--- src/rtl/bcd_scan_pkg.sv ---
// rtl/bcd_scan_pkg.sv - segment patterns and divider/width helpers for bcd_counter_scan
package bcd_scan_pkg;

  localparam logic [3:0] BCD_MAX = 4'd9;

  // Active-low a..g in [7:1], dp in [0] held off.
  localparam logic [7:0] SEG_0     = 8'b0000001_1;
  localparam logic [7:0] SEG_1     = 8'b1001111_1;
  localparam logic [7:0] SEG_2     = 8'b0010010_1;
  localparam logic [7:0] SEG_3     = 8'b0000110_1;
  localparam logic [7:0] SEG_4     = 8'b1001100_1;
  localparam logic [7:0] SEG_5     = 8'b0100100_1;
  localparam logic [7:0] SEG_6     = 8'b0100000_1;
  localparam logic [7:0] SEG_7     = 8'b0001111_1;
  localparam logic [7:0] SEG_8     = 8'b0000000_1;
  localparam logic [7:0] SEG_9     = 8'b0000100_1;
  localparam logic [7:0] SEG_BLANK = 8'hFF;

  function automatic int calc_div(input int clk_hz, input int rate_hz);
    return clk_hz / rate_hz;
  endfunction

  // Bits needed to hold 0..n-1, never less than one.
  function automatic int calc_width(input int n);
    return (n <= 2) ? 1 : $clog2(n);
  endfunction

  function automatic logic [7:0] seg_decode(input logic [3:0] nib);
    case (nib)
      4'd0:    return SEG_0;
      4'd1:    return SEG_1;
      4'd2:    return SEG_2;
      4'd3:    return SEG_3;
      4'd4:    return SEG_4;
      4'd5:    return SEG_5;
      4'd6:    return SEG_6;
      4'd7:    return SEG_7;
      4'd8:    return SEG_8;
      4'd9:    return SEG_9;
      default: return SEG_BLANK;
    endcase
  endfunction

endpackage

--- src/rtl/bcd_digit_cell.sv ---
// rtl/bcd_digit_cell.sv - one decade of the BCD counter with carry/borrow out
module bcd_digit_cell
  import bcd_scan_pkg::*;
(
  input  logic       clk,
  input  logic       rst,
  input  logic       up_down,
  input  logic       step_in,
  input  logic       load,
  input  logic [3:0] load_nibble,
  output logic [3:0] nibble,
  output logic       step_out
);

  logic [3:0] nib_q, nib_d;

  always_comb begin
    nib_d = nib_q;
    if (load) begin
      nib_d = (load_nibble > BCD_MAX) ? 4'd0 : load_nibble;
    end else if (step_in) begin
      if (up_down) nib_d = (nib_q == BCD_MAX) ? 4'd0 : nib_q + 4'd1;
      else         nib_d = (nib_q == 4'd0) ? BCD_MAX : nib_q - 4'd1;
    end
  end

  // Ripples into the next decade when this one rolls over in the active direction.
  assign step_out = step_in & (up_down ? (nib_q == BCD_MAX) : (nib_q == 4'd0));
  assign nibble   = nib_q;

  always_ff @(posedge clk or posedge rst) begin
    if (rst) nib_q <= 4'd0;
    else     nib_q <= nib_d;
  end

endmodule

--- src/rtl/bcd_counter_scan.sv ---
// rtl/bcd_counter_scan.sv - N-digit BCD up/down counter with multiplexed seven-segment drive
// Optional leading-zero blanking via BCD_LZ_BLANK_EN.
module bcd_counter_scan
  import bcd_scan_pkg::*;
#(
  parameter int NUM_DIGITS = 4,
  parameter int CLK_HZ     = 100000000,
  parameter int TICK_HZ    = 10,
  parameter int SCAN_HZ    = 1000
) (
  input  logic                    clk,
  input  logic                    rst,
  input  logic                    en,
  input  logic                    up_down,
  input  logic                    load,
  input  logic [4*NUM_DIGITS-1:0] load_value,
  output logic [4*NUM_DIGITS-1:0] count_bcd,
  output logic                    wrap,
  output logic [NUM_DIGITS-1:0]   digit,
  output logic [7:0]              Seven_Seg
);

  localparam int TICK_DIV = calc_div(CLK_HZ, TICK_HZ);
  localparam int SCAN_DIV = calc_div(CLK_HZ, SCAN_HZ);
  localparam int PRE_W    = calc_width(TICK_DIV);
  localparam int SCN_W    = calc_width(SCAN_DIV);
  localparam int IDX_W    = calc_width(NUM_DIGITS);

  logic [PRE_W-1:0]      presc_q, presc_d;
  logic [SCN_W-1:0]      scan_q, scan_d;
  logic [IDX_W-1:0]      idx_q, idx_d;
  logic                  wrap_q, wrap_d;
  logic [NUM_DIGITS-1:0] digit_q, digit_d;
  logic [7:0]            seg_q, seg_d;
  logic                  tick;
  logic [NUM_DIGITS:0]   step;
  logic                  blank;

  always_comb begin
    presc_d = presc_q;
    tick    = 1'b0;
    if (en) begin
      if (presc_q == PRE_W'(TICK_DIV - 1)) begin
        tick    = 1'b1;
        presc_d = '0;
      end else begin
        presc_d = presc_q + PRE_W'(1);
      end
    end
  end

  assign step[0] = tick;

  for (genvar g = 0; g < NUM_DIGITS; g++) begin : g_digit
    bcd_digit_cell u_cell (
      .clk         (clk),
      .rst         (rst),
      .up_down     (up_down),
      .step_in     (step[g]),
      .load        (load),
      .load_nibble (load_value[4*g +: 4]),
      .nibble      (count_bcd[4*g +: 4]),
      .step_out    (step[g+1])
    );
  end

  // A ripple out of the top decade is the wrap, unless a load overrides the step.
  assign wrap_d = step[NUM_DIGITS] & ~load;

  always_comb begin
    scan_d = scan_q + SCN_W'(1);
    idx_d  = idx_q;
    if (scan_q == SCN_W'(SCAN_DIV - 1)) begin
      scan_d = '0;
      idx_d  = (idx_q == IDX_W'(NUM_DIGITS - 1)) ? '0 : idx_q + IDX_W'(1);
    end
  end

`ifdef BCD_LZ_BLANK_EN
  logic [NUM_DIGITS-1:0] lz;

  always_comb begin : lz_scan
    logic all_zero;
    all_zero = 1'b1;
    lz       = '0;
    for (int k = NUM_DIGITS - 1; k >= 0; k--) begin
      all_zero = all_zero & (count_bcd[4*k +: 4] == 4'd0);
      lz[k]    = all_zero;
    end
  end

  assign blank = (idx_q != '0) && lz[idx_q];
`else
  assign blank = 1'b0;
`endif

  // Anode and segments are registered together so they always switch in the same cycle.
  always_comb begin
    digit_d = ~(NUM_DIGITS'(1) << idx_q);
    seg_d   = blank ? SEG_BLANK : seg_decode(count_bcd[4*idx_q +: 4]);
  end

  always_ff @(posedge clk or posedge rst) begin
    if (rst) begin
      presc_q <= '0;
      scan_q  <= '0;
      idx_q   <= '0;
      wrap_q  <= 1'b0;
      digit_q <= '1;
      seg_q   <= SEG_BLANK;
    end else begin
      presc_q <= presc_d;
      scan_q  <= scan_d;
      idx_q   <= idx_d;
      wrap_q  <= wrap_d;
      digit_q <= digit_d;
      seg_q   <= seg_d;
    end
  end

  assign wrap      = wrap_q;
  assign digit     = digit_q;
  assign Seven_Seg = seg_q;

endmodule

--- config.mk ---
export PLATFORM = asap7
export DESIGN_NAME = bcd_counter_scan
export DESIGN_NICKNAME = d
export VERILOG_FILES = /design/src/rtl/bcd_scan_pkg.sv /design/src/rtl/bcd_digit_cell.sv /design/src/rtl/bcd_counter_scan.sv
export SDC_FILE = /design/constraint.sdc
export NUM_CORES = 1
export LEC_CHECK = 0
export ABC_AREA = 0
export BUFFER_PORTS_ARGS = -buffer_cell BUFx2_ASAP7_75t_R
export CAP_MARGIN = 10
export CORE_MARGIN = 2
export CORE_UTILIZATION = 60
export CORNER = BC
export DETAILED_ROUTE_END_ITERATION = 12
export PLACE_DENSITY = 0.82
export SYNTH_ARGS = -nofsm -noshare
export SYNTH_HDL_FRONTEND = slang
export SYNTH_SLANG_ARGS = --single-unit
--- constraint.sdc ---
# times in ps, capacitances in fF
create_clock -name clk -period 380 [get_ports clk]
set_clock_uncertainty 15 [all_clocks]
set_input_delay 114 -clock clk [delete_from_list [all_inputs] [get_ports clk]]
set_output_delay 114 -clock clk [all_outputs]
set_load 2 [all_outputs]
Word-level counts from Yosys, hierarchy flattened

Memories as Yosys holds them, arrays and structs flattened. A register that Yosys moved wholly into a read port is not among the register bits.
Index checks and enable logic that the tools add are counted.

Input bits: 21
ROM bits: 112
Memories kept: 1
Output and inout port bits: 29
Bits in latches: 0
Flip-flop bits (word level): 72
RAM bits: 0

Memories:

| memory           | words | bits a word | read ports | clocked after Yosys merged registers in | write ports | line               | RTL |
|---|---|---|---|---|---|---|---|
| (name not given) | 16    | 7           | 1          | 1                                       | 0           | bcd_scan_pkg.sv:29 | `case (nib)` |

Multiplexer cells: 33
Eq/ne operators: 7
Bitwise logic cells: 7
Shift operators: 2
Reduce and logical (&&, ||, !) cells: 8
Order comparisons: 4
$add $sub $neg: 11
Divide/modulo/power cells: 0
$mul: 0

Operator list:

| kind                                                               | count |
|---|---|
| 4-bit 2-to-1 mux                                                   | 24 |
| 24-bit by 1-bit adder with 24-bit output, second input constant    | 1 |
| 24-bit equality test, second input constant                        | 1 |
| 24-bit 2-to-1 mux                                                  | 1 |
| 17-bit by 1-bit adder with 17-bit output, second input constant    | 1 |
| 17-bit equality test, second input constant                        | 1 |
| 17-bit 2-to-1 mux                                                  | 1 |
| 4-bit by 1-bit adder with 4-bit output, second input constant      | 4 |
| 4-bit equality test, second input constant                         | 4 |
| 4-bit greater-than comparator, second input constant               | 4 |
| 4-bit zero test                                                    | 4 |
| 16-bit by 5-bit indexed part select with 4-bit output              | 1 |
| 4-bit by 1-bit subtractor with 4-bit output, second input constant | 4 |
| 2-bit nonzero test                                                 | 4 |
| 1-bit 2-to-1 mux                                                   | 6 |
| 1-bit AND                                                          | 5 |
| 4-bit inverter                                                     | 1 |
| 1-bit by 2-bit left shift with 4-bit output, first input constant  | 1 |
| 2-bit by 1-bit adder with 2-bit output, second input constant      | 1 |
| 2-bit equality test, second input constant                         | 1 |
| 2-bit 2-to-1 mux                                                   | 1 |
| 1-bit inverter                                                     | 1 |

Depth between registers and ports, before layout

Gate-level depths: netlist (run 1).

Word-level depth: 8
Mapped depth: 8
Mapped depth without buffers: 6

Modules after synthesis

Synthesis (run 1) repeated with hierarchy kept, for this count alone.

Cell total of the unflattened synthesis: 482
Area, all modules: 67.505 um^2

By module, submodules not included:

| module           | cells an instance | area an instance (um^2) | times used |
|---|---|---|---|
| bcd_counter_scan | 258               | 40.503                  | 1 |
| bcd_digit_cell   | 56                | 6.751                   | 4 |

Least setup slack after synthesis (run 1)

OpenSTA, ideal clock, no wires.

Path type: input to register
Start point: input en
End point: register presc_q[22]
Path slack: 47.3 ps
Data arrival time: 303.0 ps
Stages on the path: 7
Cell sequence: INVx1 OR5x1 OR3x1 BUFx3 OR5x1 OR5x1 XOR2x2

RTL lines:

| element              | line                    | RTL |
|---|---|---|
| start, declared      | bcd_counter_scan.sv:13  | `input logic en,` |
| end signal, assigned | bcd_counter_scan.sv:112 | `presc_q <= presc_d;` |
| end, declared        | bcd_counter_scan.sv:29  | `logic [PRE_W-1:0] presc_q, presc_d;` |

Worst setup path in the final report (run 1)

Start point: register g_digit[3].u_cell.nib_q[0]
End point: output count_bcd[12]

RTL lines:

| element                | line                   | RTL |
|---|---|---|
| start, declared        | bcd_digit_cell.sv:15   | `logic [3:0] nib_q, nib_d;` |
| start signal, assigned | bcd_digit_cell.sv:33   | `else nib_q <= nib_d;` |
| end, declared          | bcd_counter_scan.sv:17 | `output logic [4*NUM_DIGITS-1:0] count_bcd,` |

No word-level cell between the ends.

==> results of run 1 <==
==> registers in the layout, summed over array words and instances (netlist names) <==
name	count
Seven_Seg	7
scan_q	17
digit	4
wrap	1
idx_q	2
presc_q	24
g_digit.u_cell.nibble	16
==> power by group through the flow <==
stage                     Sequential [W]  Combinational, W  Clock [W]
after floorplan                 0.000311          0.000209          0
after global placement          0.000328          0.000221          0
after detailed placement        0.000328          0.000224          0
after CTS                       0.000322          0.000225   0.000187
after global routing            0.000326          0.000235   0.000197
final                           0.000323          0.000225   0.000185
==> cell usage in the layout (no fill, tap or decap) <==
cell type    netlist  layout
AND5x1             5       5
AO21x1            39      39
DFFASRHQNx1       71      71
AO211x2            1       1
OR3x4              4       4
OAI21x1           18      18
OA211x2           16      16
AO32x1             1       1
XNOR2x2           17      17
OR2x2             15      15
BUFx12             0       1
AO221x1            3       3
AO31x2             1       1
OA21x2            20      20
OAI22x1            1       1
AND4x1            12      12
NOR3x1             2       2
BUFx2             29      58
INVx1             45      44
OR4x1              6       6
OR3x1             27      27
INVx4              0       2
AO22x1             2       2
OR5x1             12      12
TIEHIx1            1      72
BUFx3              3       8
INVx2              0       1
INVx5              0       1
BUFx8              0       2
NOR2x1            21      21
OA31x2             1       1
NAND3x1            3       3
AND3x1            28      28
OA222x2            2       2
NAND2x1           20      20
AND2x2            20      20
AOI21x1            8       8
XOR2x2            20      20
==> worst register-to-register path, delay by kind of cell, from the launching register on <==
kind	cells	stage delay (ps)
AND/OR/NAND/NOR	5	173
flip-flops	1	57
XOR/XNOR	1	25
==> layer usage <==
metal / global-route usage, % / up-vias / routed length (um)
M3: 13.69 / 288 / 608
M1: - / 1787 / -
M4: 2.167 / 42 / 119
M6: 0 / 0 / 0
M7: 0 / - / 0
M5: 1.968 / 0 / 36
M2: 16.20 / 2646 / 454
==> stage by stage <==
step	std cells	power (W)	setup WS (ps)	util [%]	hold WS, ps
floorplan	545	0.0005201	47.27	-	25.07
global placement	645	0.0005488	40.81	68.60	26.74
detailed placement	645	0.0005526	38.74	68.60	28.94
CTS	661	0.0007341	76.15	70.08	26.32
global route	661	0.0007583	65.17	70.08	27.12
finish	661	0.0007327	75.14	70.08	25.83
==> area by class of cell <==
cell class,count,area [um2]
Multi-Input combinational cell,325,34.89
Fill cell,569,31.99
Timing Repair Buffer,56,4.199
Sequential cell,71,26.91
Tie cell,72,3.149
Inverter,45,1.983
Clock buffer,13,1.312
Clock inverter,3,0.2770
Tap cell,76,2.216
==> cells by family after synthesis <==
family	count (synthesis)	share of synthesized area, %
simple gates	175	25.09
flops	71	40.66
other cells	1	0.06608
compound gates	113	18.66
xor+xnor	37	8.965
buf+inv	77	6.564
==> worst paths after layout <==
check / slack, ps / startpoint / endpoint / cells after the start
max: 75 / g_digit[3].u_cell.nibble[0] / count_bcd[12] / 2
min: 26 / scan_q[0] / scan_q[0] / 0
max reg2reg: 97 / presc_q[1] / presc_q[20] / 6
min reg2reg: 26 / scan_q[0] / scan_q[0] / 0
max in group asynchronous: 200 / rst / presc_q[20] / 3
min in group asynchronous: 72 / rst / presc_q[0] / 2
==> results_dict.tcl, run 1 <==
set metrics [dict create \
    timing.fmax_mhz 3280 \
    cts_buffer_depth 2 \
    rows 38 \
    grt_max_degree 36 \
    yosysTopAreaCell "DFFASRHQNx1" \
    postCtsHoldBufs 0 \
    viasPerCell 7.206 \
    clock_power_share_pct 25.3 \
    power_leakage_nw 38.69 \
    grt_pass1_vias 4234 \
    drive_above_1_share_pct 32.48 \
    synthToLayoutAreaGrowth_pct 13.22 \
    place_area_um2 73.35 \
    core_um2 106.9 \
    async_flop_share_pct 100.0 \
    ys_types 33 \
    path_clk_slew_ps 27 \
    syn-instance-count 474 \
    rsz0062_at_grt "no" \
    htreeDepth 3 \
    worstHoldPathType "flop to flop" \
    hpwlAfterDp_um 923.8 \
    timing.critical_path.buf_inv 2 \
    tritoncts "done" \
    synth.most_common_cell "DFFASRHQNx1" \
    grtUsageTotal_pct 6.971 \
    start_util_pct 61.90 \
    ys_warn_count 2 \
    yosys-top-cells-area "DFFASRHQNx1 (41%), AO21x1 (5.2%), XOR2x2 (4.8%)" \
    clock_sinks 71 \
    cts_resized 0 \
    critPathMaxStageDelay_ps 71 \
    route.detailed.drc 0 \
    ioPinCount 50 \
    die-area_um2 210.3 \
    p_comb_share_pct 30.6 \
    slew_headroom_pct 58.74 \
    finalHoldViolations 0 \
    required_ps 251 \
    dr.pass1.iters 4 \
    place_congestion 0.5774 \
    die_w_um 14.50 \
    grt_overflow_total 0 \
    p_int_w 0.0004726 \
    vias 4763 \
    start_kind "flop" \
    cpMaxStageDelayCell "DFFASRHQNx1" \
    finalSetupViolations 0 \
    timing.final.max_slew_violations 0 \
    grt_pass1_wl_um 1988 \
    p_sw_w 0.0002601 \
    ys.flop_type "DFFASRHQNx1" \
    ant_nets 0 \
    ys_ff_latch 71 \
    cp_cell_sequence "INVx1 -> BUFx2" \
    wl_per_cell_um 1.844 \
    clk_latency_ps 48 \
    crit_fanout 9 \
    status "finished, final reports clean" \
    avgSynthCellArea_um2 0.1396 \
    die_y_um 14.50 \
    ir_drop_mv 4.576 \
    cp_top_family "flip-flops" \
    p_seq_share_pct 44.0 \
    tns_ps 0 \
    synth_common_cells "DFFASRHQNx1 (71), INVx1 (45), AO21x1 (39)" \
    drt_wl_total_um 1219 \
    power.density_nw_per_um2 9778 \
    worstMarginPinSlew_ps 132.0 \
    numCtsBuffers 9 \
    layout.nets 601 \
    ys_seq_area_share_pct 40.66 \
    finalCriticalPeriod_ps 304.9 \
    drtIter0Drc 204 \
    cap_violations 0 \
    synth.cell_area_um2 66.19 \
    worstPathArrival_ps 176 \
    numPortBuffers 48 \
    cts_root_buffer "BUFx2" \
    crit_path_end_kind "primary output" \
    yosysTopAreaCellShare_pct 40.66 \
    finalCritPeriodShare_pct 80.23 \
    p_sw_share_pct 35.50 \
    diodes 0 \
    cts_setup_buffers 0 \
    final_cell_area_um2 74.94 \
    crit_type "flop to primary output" \
]
Note: power is estimated with default switching activity, not from simulation.
==> run 2, diff against run 1 <==
--- a/config.mk
+++ b/config.mk
@@ -9,10 +9,10 @@
 export BUFFER_PORTS_ARGS = -buffer_cell BUFx2_ASAP7_75t_R
 export CAP_MARGIN = 10
 export CORE_MARGIN = 2
-export CORE_UTILIZATION = 60
+export CORE_UTILIZATION = 54
 export CORNER = BC
 export DETAILED_ROUTE_END_ITERATION = 12
-export PLACE_DENSITY = 0.82
+export PLACE_DENSITY = 0.78
 export SYNTH_ARGS = -nofsm -noshare
 export SYNTH_HDL_FRONTEND = slang
 export SYNTH_SLANG_ARGS = --single-unit
==> constraint.sdc (replaced) <==
# times in ps, capacitances in fF
create_clock -name clk -period 280 [get_ports clk]
set_clock_uncertainty 15 [all_clocks]
set_input_delay 84 -clock clk [delete_from_list [all_inputs] [get_ports clk]]
set_output_delay 84 -clock clk [all_outputs]
set_load 2 [all_outputs]
==> results_dict.tcl, run 2 (synthesis gave the netlist of run 1 again) <==
set metrics [dict create \
    status "finished, final reports clean" \
    htreeDepth 3 \
    finalCritPeriodShare_pct 96.21 \
    fillers 633 \
    clock_sinks 71 \
    cp_top_family "flip-flops" \
    grt_pass1_wl_um 2054 \
    placedCellCount 670 \
    crit_type "flop to primary output" \
    diodes 0 \
    grt_pass1_vias 4275 \
    numCtsBuffers 9 \
    cp_cell_sequence "INVx1 -> BUFx2" \
    tritoncts "done" \
    m4_length_um 123 \
    required_ps 181 \
    hpwlAfterDp_um 940.4 \
    grt_max_degree 49 \
    drt-m2-wl_um 452 \
    ioPinCount 50 \
    die-area_um2 227.1 \
    finalHoldViolations 0 \
    place_congestion 0.5758 \
    largest_reg_flops 24 \
    grtUsageTotal_pct 6.644 \
    instances_no_fill 686 \
    crit_path_end_kind "primary output" \
    tns_ps 0 \
    grt_overflow_total 0 \
    cap_violations 0 \
    ant_nets 0 \
    clk_latency_ps 47 \
    rsz0062_at_grt "no" \
    wl_m3_um 634 \
    cts_root_buffer "BUFx4" \
    reg2reg_slack_ps 21 \
    start_util_pct 55.64 \
    finalSetupViolations 0 \
    ir_drop_mv 5.304 \
    start_kind "flop" \
    die_w_um 15.07 \
    layout.nets 622 \
    finalHoldWorstSlack_ps 26.34 \
    timing.critical_path.buf_inv 2 \
    worstMarginPinSlew_ps 94.83 \
    cts_setup_buffers 0 \
    multi_input_comb_area_um2 34.89 \
    drtIter0Drc 204 \
    synthToLayoutAreaGrowth_pct 16.98 \
    wl_per_cell_um 1.800 \
    path_clk_slew_ps 19 \
    timing.fmax_mhz 3712 \
    vias 4699 \
    power_leakage_nw 41.54 \
    cts_resized 0 \
    finalCriticalPeriod_ps 269.4 \
    slew_headroom_pct 70.37 \
    crit_fanout 11 \
    final_common_cell "TIEHIx1" \
    cts_buffer_depth 2 \
    cpMaxStageDelayCell "DFFASRHQNx1" \
    numPortBuffers 48 \
    rows 40 \
    drt_wl_total_um 1235 \
    viasPerCell 6.850 \
    top_register "presc_q" \
    critPathMaxStageDelay_ps 72 \
    power.density_nw_per_um2 12970 \
    regArea_um2 26.91 \
    final_cell_area_um2 77.43 \
    drive_above_1_share_pct 34.98 \
    postCtsHoldBufs 0 \
    place_area_um2 75.64 \
    core_um2 119.0 \
    worstHoldPathType "flop to flop" \
    timing.final.max_slew_violations 0 \
    dr.pass1.iters 4 \
    worstPathArrival_ps 170 \
    route.detailed.drc 0 \
    final_cell_mix "TIEHIx1 (72), DFFASRHQNx1 (71), BUFx2 (48)" \
    die_y_um 15.07 \
]
==> run 2: power breakdown <==
part	switching, W	internal, W	leakage (nW)
Combinational	0.000150	0.000174	32.3
Sequential	0.0000656	0.000364	8.07
Clock	0.000155	0.0000955	1.19
Total	0.000371	0.000633	41.5
==> run 2: final timing paths <==
| path | from | to | cells past startpoint |
|---|---|---|---|
| min in group asynchronous | rst | idx_q[0] | 2 |
| min reg2reg | scan_q[0] | scan_q[0] | 0 |
| max | g_digit[1].u_cell.nibble[1] | count_bcd[5] | 2 |
| min | scan_q[0] | scan_q[0] | 0 |
| max in group asynchronous | rst | presc_q[15] | 3 |
| max reg2reg | presc_q[1] | presc_q[22] | 6 |
==> run 2: layout make-up <==
cell class,instances,area share (%)
flip-flops and latches,71,34.76
tie cells,72,4.067
clock inverters,7,1.130
well taps,80,3.013
multi-input cells,325,45.06
repair buffers,77,8.096
inverters,45,2.693
clock buffers,9,1.186
==> run 2: worst reg2reg max path: stages (launching register included) <==
cell         delay (ps)
DFFASRHQNx1          55
OR2x2                23
OR5x1                34
OR3x1                25
OR5x1                35
OR5x1                36
XOR2x2               25
==> run 2: metrics by stage <==
step | util [%] | setup WS, ps | total power, W
6_report | 65.09 | 10.60 | 0.001004
5_1_grt | 65.09 | 5.118 | 0.001038
4_1_cts | 65.09 | 10.55 | 0.001008
3_5_place_dp | 63.58 | -16.29 | 0.0007597
3_3_place_gp | 63.58 | -15.20 | 0.0007537
2_1_floorplan | - | -15.26 | 0.0007052
==> run 2: routing by layer <==
| metal | up-vias | share of wire [%] | track usage [%] |
|---|---|---|---|
| M7 | - | 0 | 0 |
| M6 | 0 | 0 | 0 |
| M5 | 0 | 2.0 | 1.815 |
| M4 | 40 | 10 | 2.034 |
| M3 | 279 | 51 | 13.52 |
| M2 | 2551 | 37 | 14.95 |
| M1 | 1829 | - | - |
==> run 3, diff against run 2 <==
--- a/config.mk
+++ b/config.mk
@@ -12,6 +12,7 @@
 export CORE_UTILIZATION = 54
 export CORNER = BC
 export DETAILED_ROUTE_END_ITERATION = 12
+export GPL_TIMING_DRIVEN = 0
 export PLACE_DENSITY = 0.78
 export SYNTH_ARGS = -nofsm -noshare
 export SYNTH_HDL_FRONTEND = slang
==> results_dict.tcl, run 3 (synthesis gave the netlist of run 1 again) <==
set metrics [dict create \
    cts_buffer_depth 2 \
    vias 4919 \
    multi_input_comb_area_um2 34.89 \
    start_util_pct 55.64 \
    crit_top_cell "AND4x1" \
    core_um2 119.0 \
    worstHoldPathType "flop to flop" \
    utilization_pct 65.38 \
    cp_cell_sequence "BUFx3 -> AND4x1 -> AND5x1 -> AND4x1 -> BUFx3 -> AND4x1 -> XNOR2x2 -> AO21x1" \
    rows 40 \
    route.detailed.drc 0 \
    timing.fmax_mhz 3632 \
    drt_wl_total_um 1285 \
    cpMaxStageDelayCell "DFFASRHQNx1" \
    clk_latency_ps 47 \
    numCtsBuffers 9 \
    diodes 0 \
    hpwlAfterDp_um 941 \
    timing.final.max_slew_violations 0 \
    cap_violations 0 \
    grt_pass1_wl_um 2073 \
    synthToLayoutAreaGrowth_pct 17.51 \
    viasPerCell 7.078 \
    status "finished, final reports clean" \
    finalCritPeriodShare_pct 98.33 \
    final_cell_area_um2 77.78 \
    clock_sinks 71 \
    cp_top_family "simple AND/OR/NAND/NOR gates" \
    timing.critical_path.buf_inv 2 \
    dr.pass1.iters 4 \
    worstMarginPinSlew_ps 250.4 \
    tritoncts "done" \
    fillers 668 \
    final_cell_mix "BUFx2 (77), TIEHIx1 (72), DFFASRHQNx1 (71)" \
    largest_reg_flops 24 \
    final_common_cell "BUFx2" \
    wl_per_cell_um 1.849 \
    crit_path_end_kind "flop" \
    top_register "presc_q" \
    critPathMaxStageDelay_ps 41 \
    crit_fanout 10 \
    grtUsageTotal_pct 6.753 \
    place_congestion 0.6085 \
    worstPathArrival_ps 294 \
    power.density_nw_per_um2 13760 \
    ioPinCount 50 \
    rsz0062_at_grt "no" \
    numPortBuffers 48 \
    finalHoldViolations 0 \
    die_w_um 15.07 \
    drive_above_1_share_pct 35.93 \
    finalCriticalPeriod_ps 275.3 \
    layout.nets 632 \
    die_y_um 15.07 \
    start_kind "flop" \
    regArea_um2 26.91 \
    grt_max_degree 72 \
    place_area_um2 75.26 \
    slew_headroom_pct 21.76 \
    ir_drop_mv 6.030 \
    required_ps 299 \
    finalHoldWorstSlack_ps 25.33 \
    grt_overflow_total 0 \
    drtIter0Drc 178 \
    finalSetupViolations 0 \
    htreeDepth 3 \
    grt_pass1_vias 4384 \
    cts_root_buffer "BUFx4" \
    postCtsHoldBufs 0 \
    power_leakage_nw 41.49 \
    crit_type "flop to flop" \
    die-area_um2 227.1 \
    ant_nets 0 \
    path_clk_slew_ps 17 \
]
## run 3: power breakdown
part           switching, W  leakage (nW)  internal (W)
sequential        0.0000482          8.07      0.000365
combinational      0.000171          31.9      0.000188
clock              0.000134          1.57      0.000164
total              0.000354          41.5      0.000717
## run 3: per-layer routing
metal	routed length, um	vias up	track usage [%]
M1	-	1848	-
M2	485	2715	15.78
M3	637	314	13.26
M4	133	42	2.137
M5	29	0	1.762
M6	0	0	0
M7	0	-	0
## run 3: area by class of cell
| cell class | count | share of cell area, % |
|---|---|---|
| clock buffers | 14 | 2.324 |
| repair buffers | 55 | 5.286 |
| tie cells | 72 | 4.049 |
| clock inverters | 1 | 0.1312 |
| inverters | 45 | 2.680 |
| well taps | 80 | 2.999 |
| multi-input cells | 325 | 44.85 |
| plain buffers | 32 | 3.074 |
| flip-flops and latches | 71 | 34.60 |
## run 3: repair_timing
action	in CTS	in global routing
pin swaps	1	2
hold endpoints to repair	0	0
setup endpoints to repair	2	2
gates resized for setup	0	0
setup buffers	2	5
## run 3: path summary, 6_finish.rpt
check | from | endpoint | slack, ps | cells past startpoint
setup / recovery | presc_q[14] | g_digit[3].u_cell.nibble[0] | 5 | 8
min in group asynchronous | rst | scan_q[2] | 76 | 2
setup reg to reg | presc_q[14] | g_digit[3].u_cell.nibble[0] | 5 | 8
hold / removal | scan_q[0] | scan_q[0] | 25 | 0
hold reg to reg | scan_q[0] | scan_q[0] | 25 | 0
max in group asynchronous | rst | Seven_Seg[2] | 77 | 2
## run 3: stage by stage
stage	setup WS (ps)	power [W]	instances	setup TNS, ps
finish	4.683	0.001071	695	0
global route	0.1822	0.001105	695	0
CTS	2.460	0.001063	690	0
detailed placement	-48.72	0.0007600	673	-320.3
global placement	-46.88	0.0007536	673	-287.5
floorplan	-15.26	0.0007052	545	-30.44
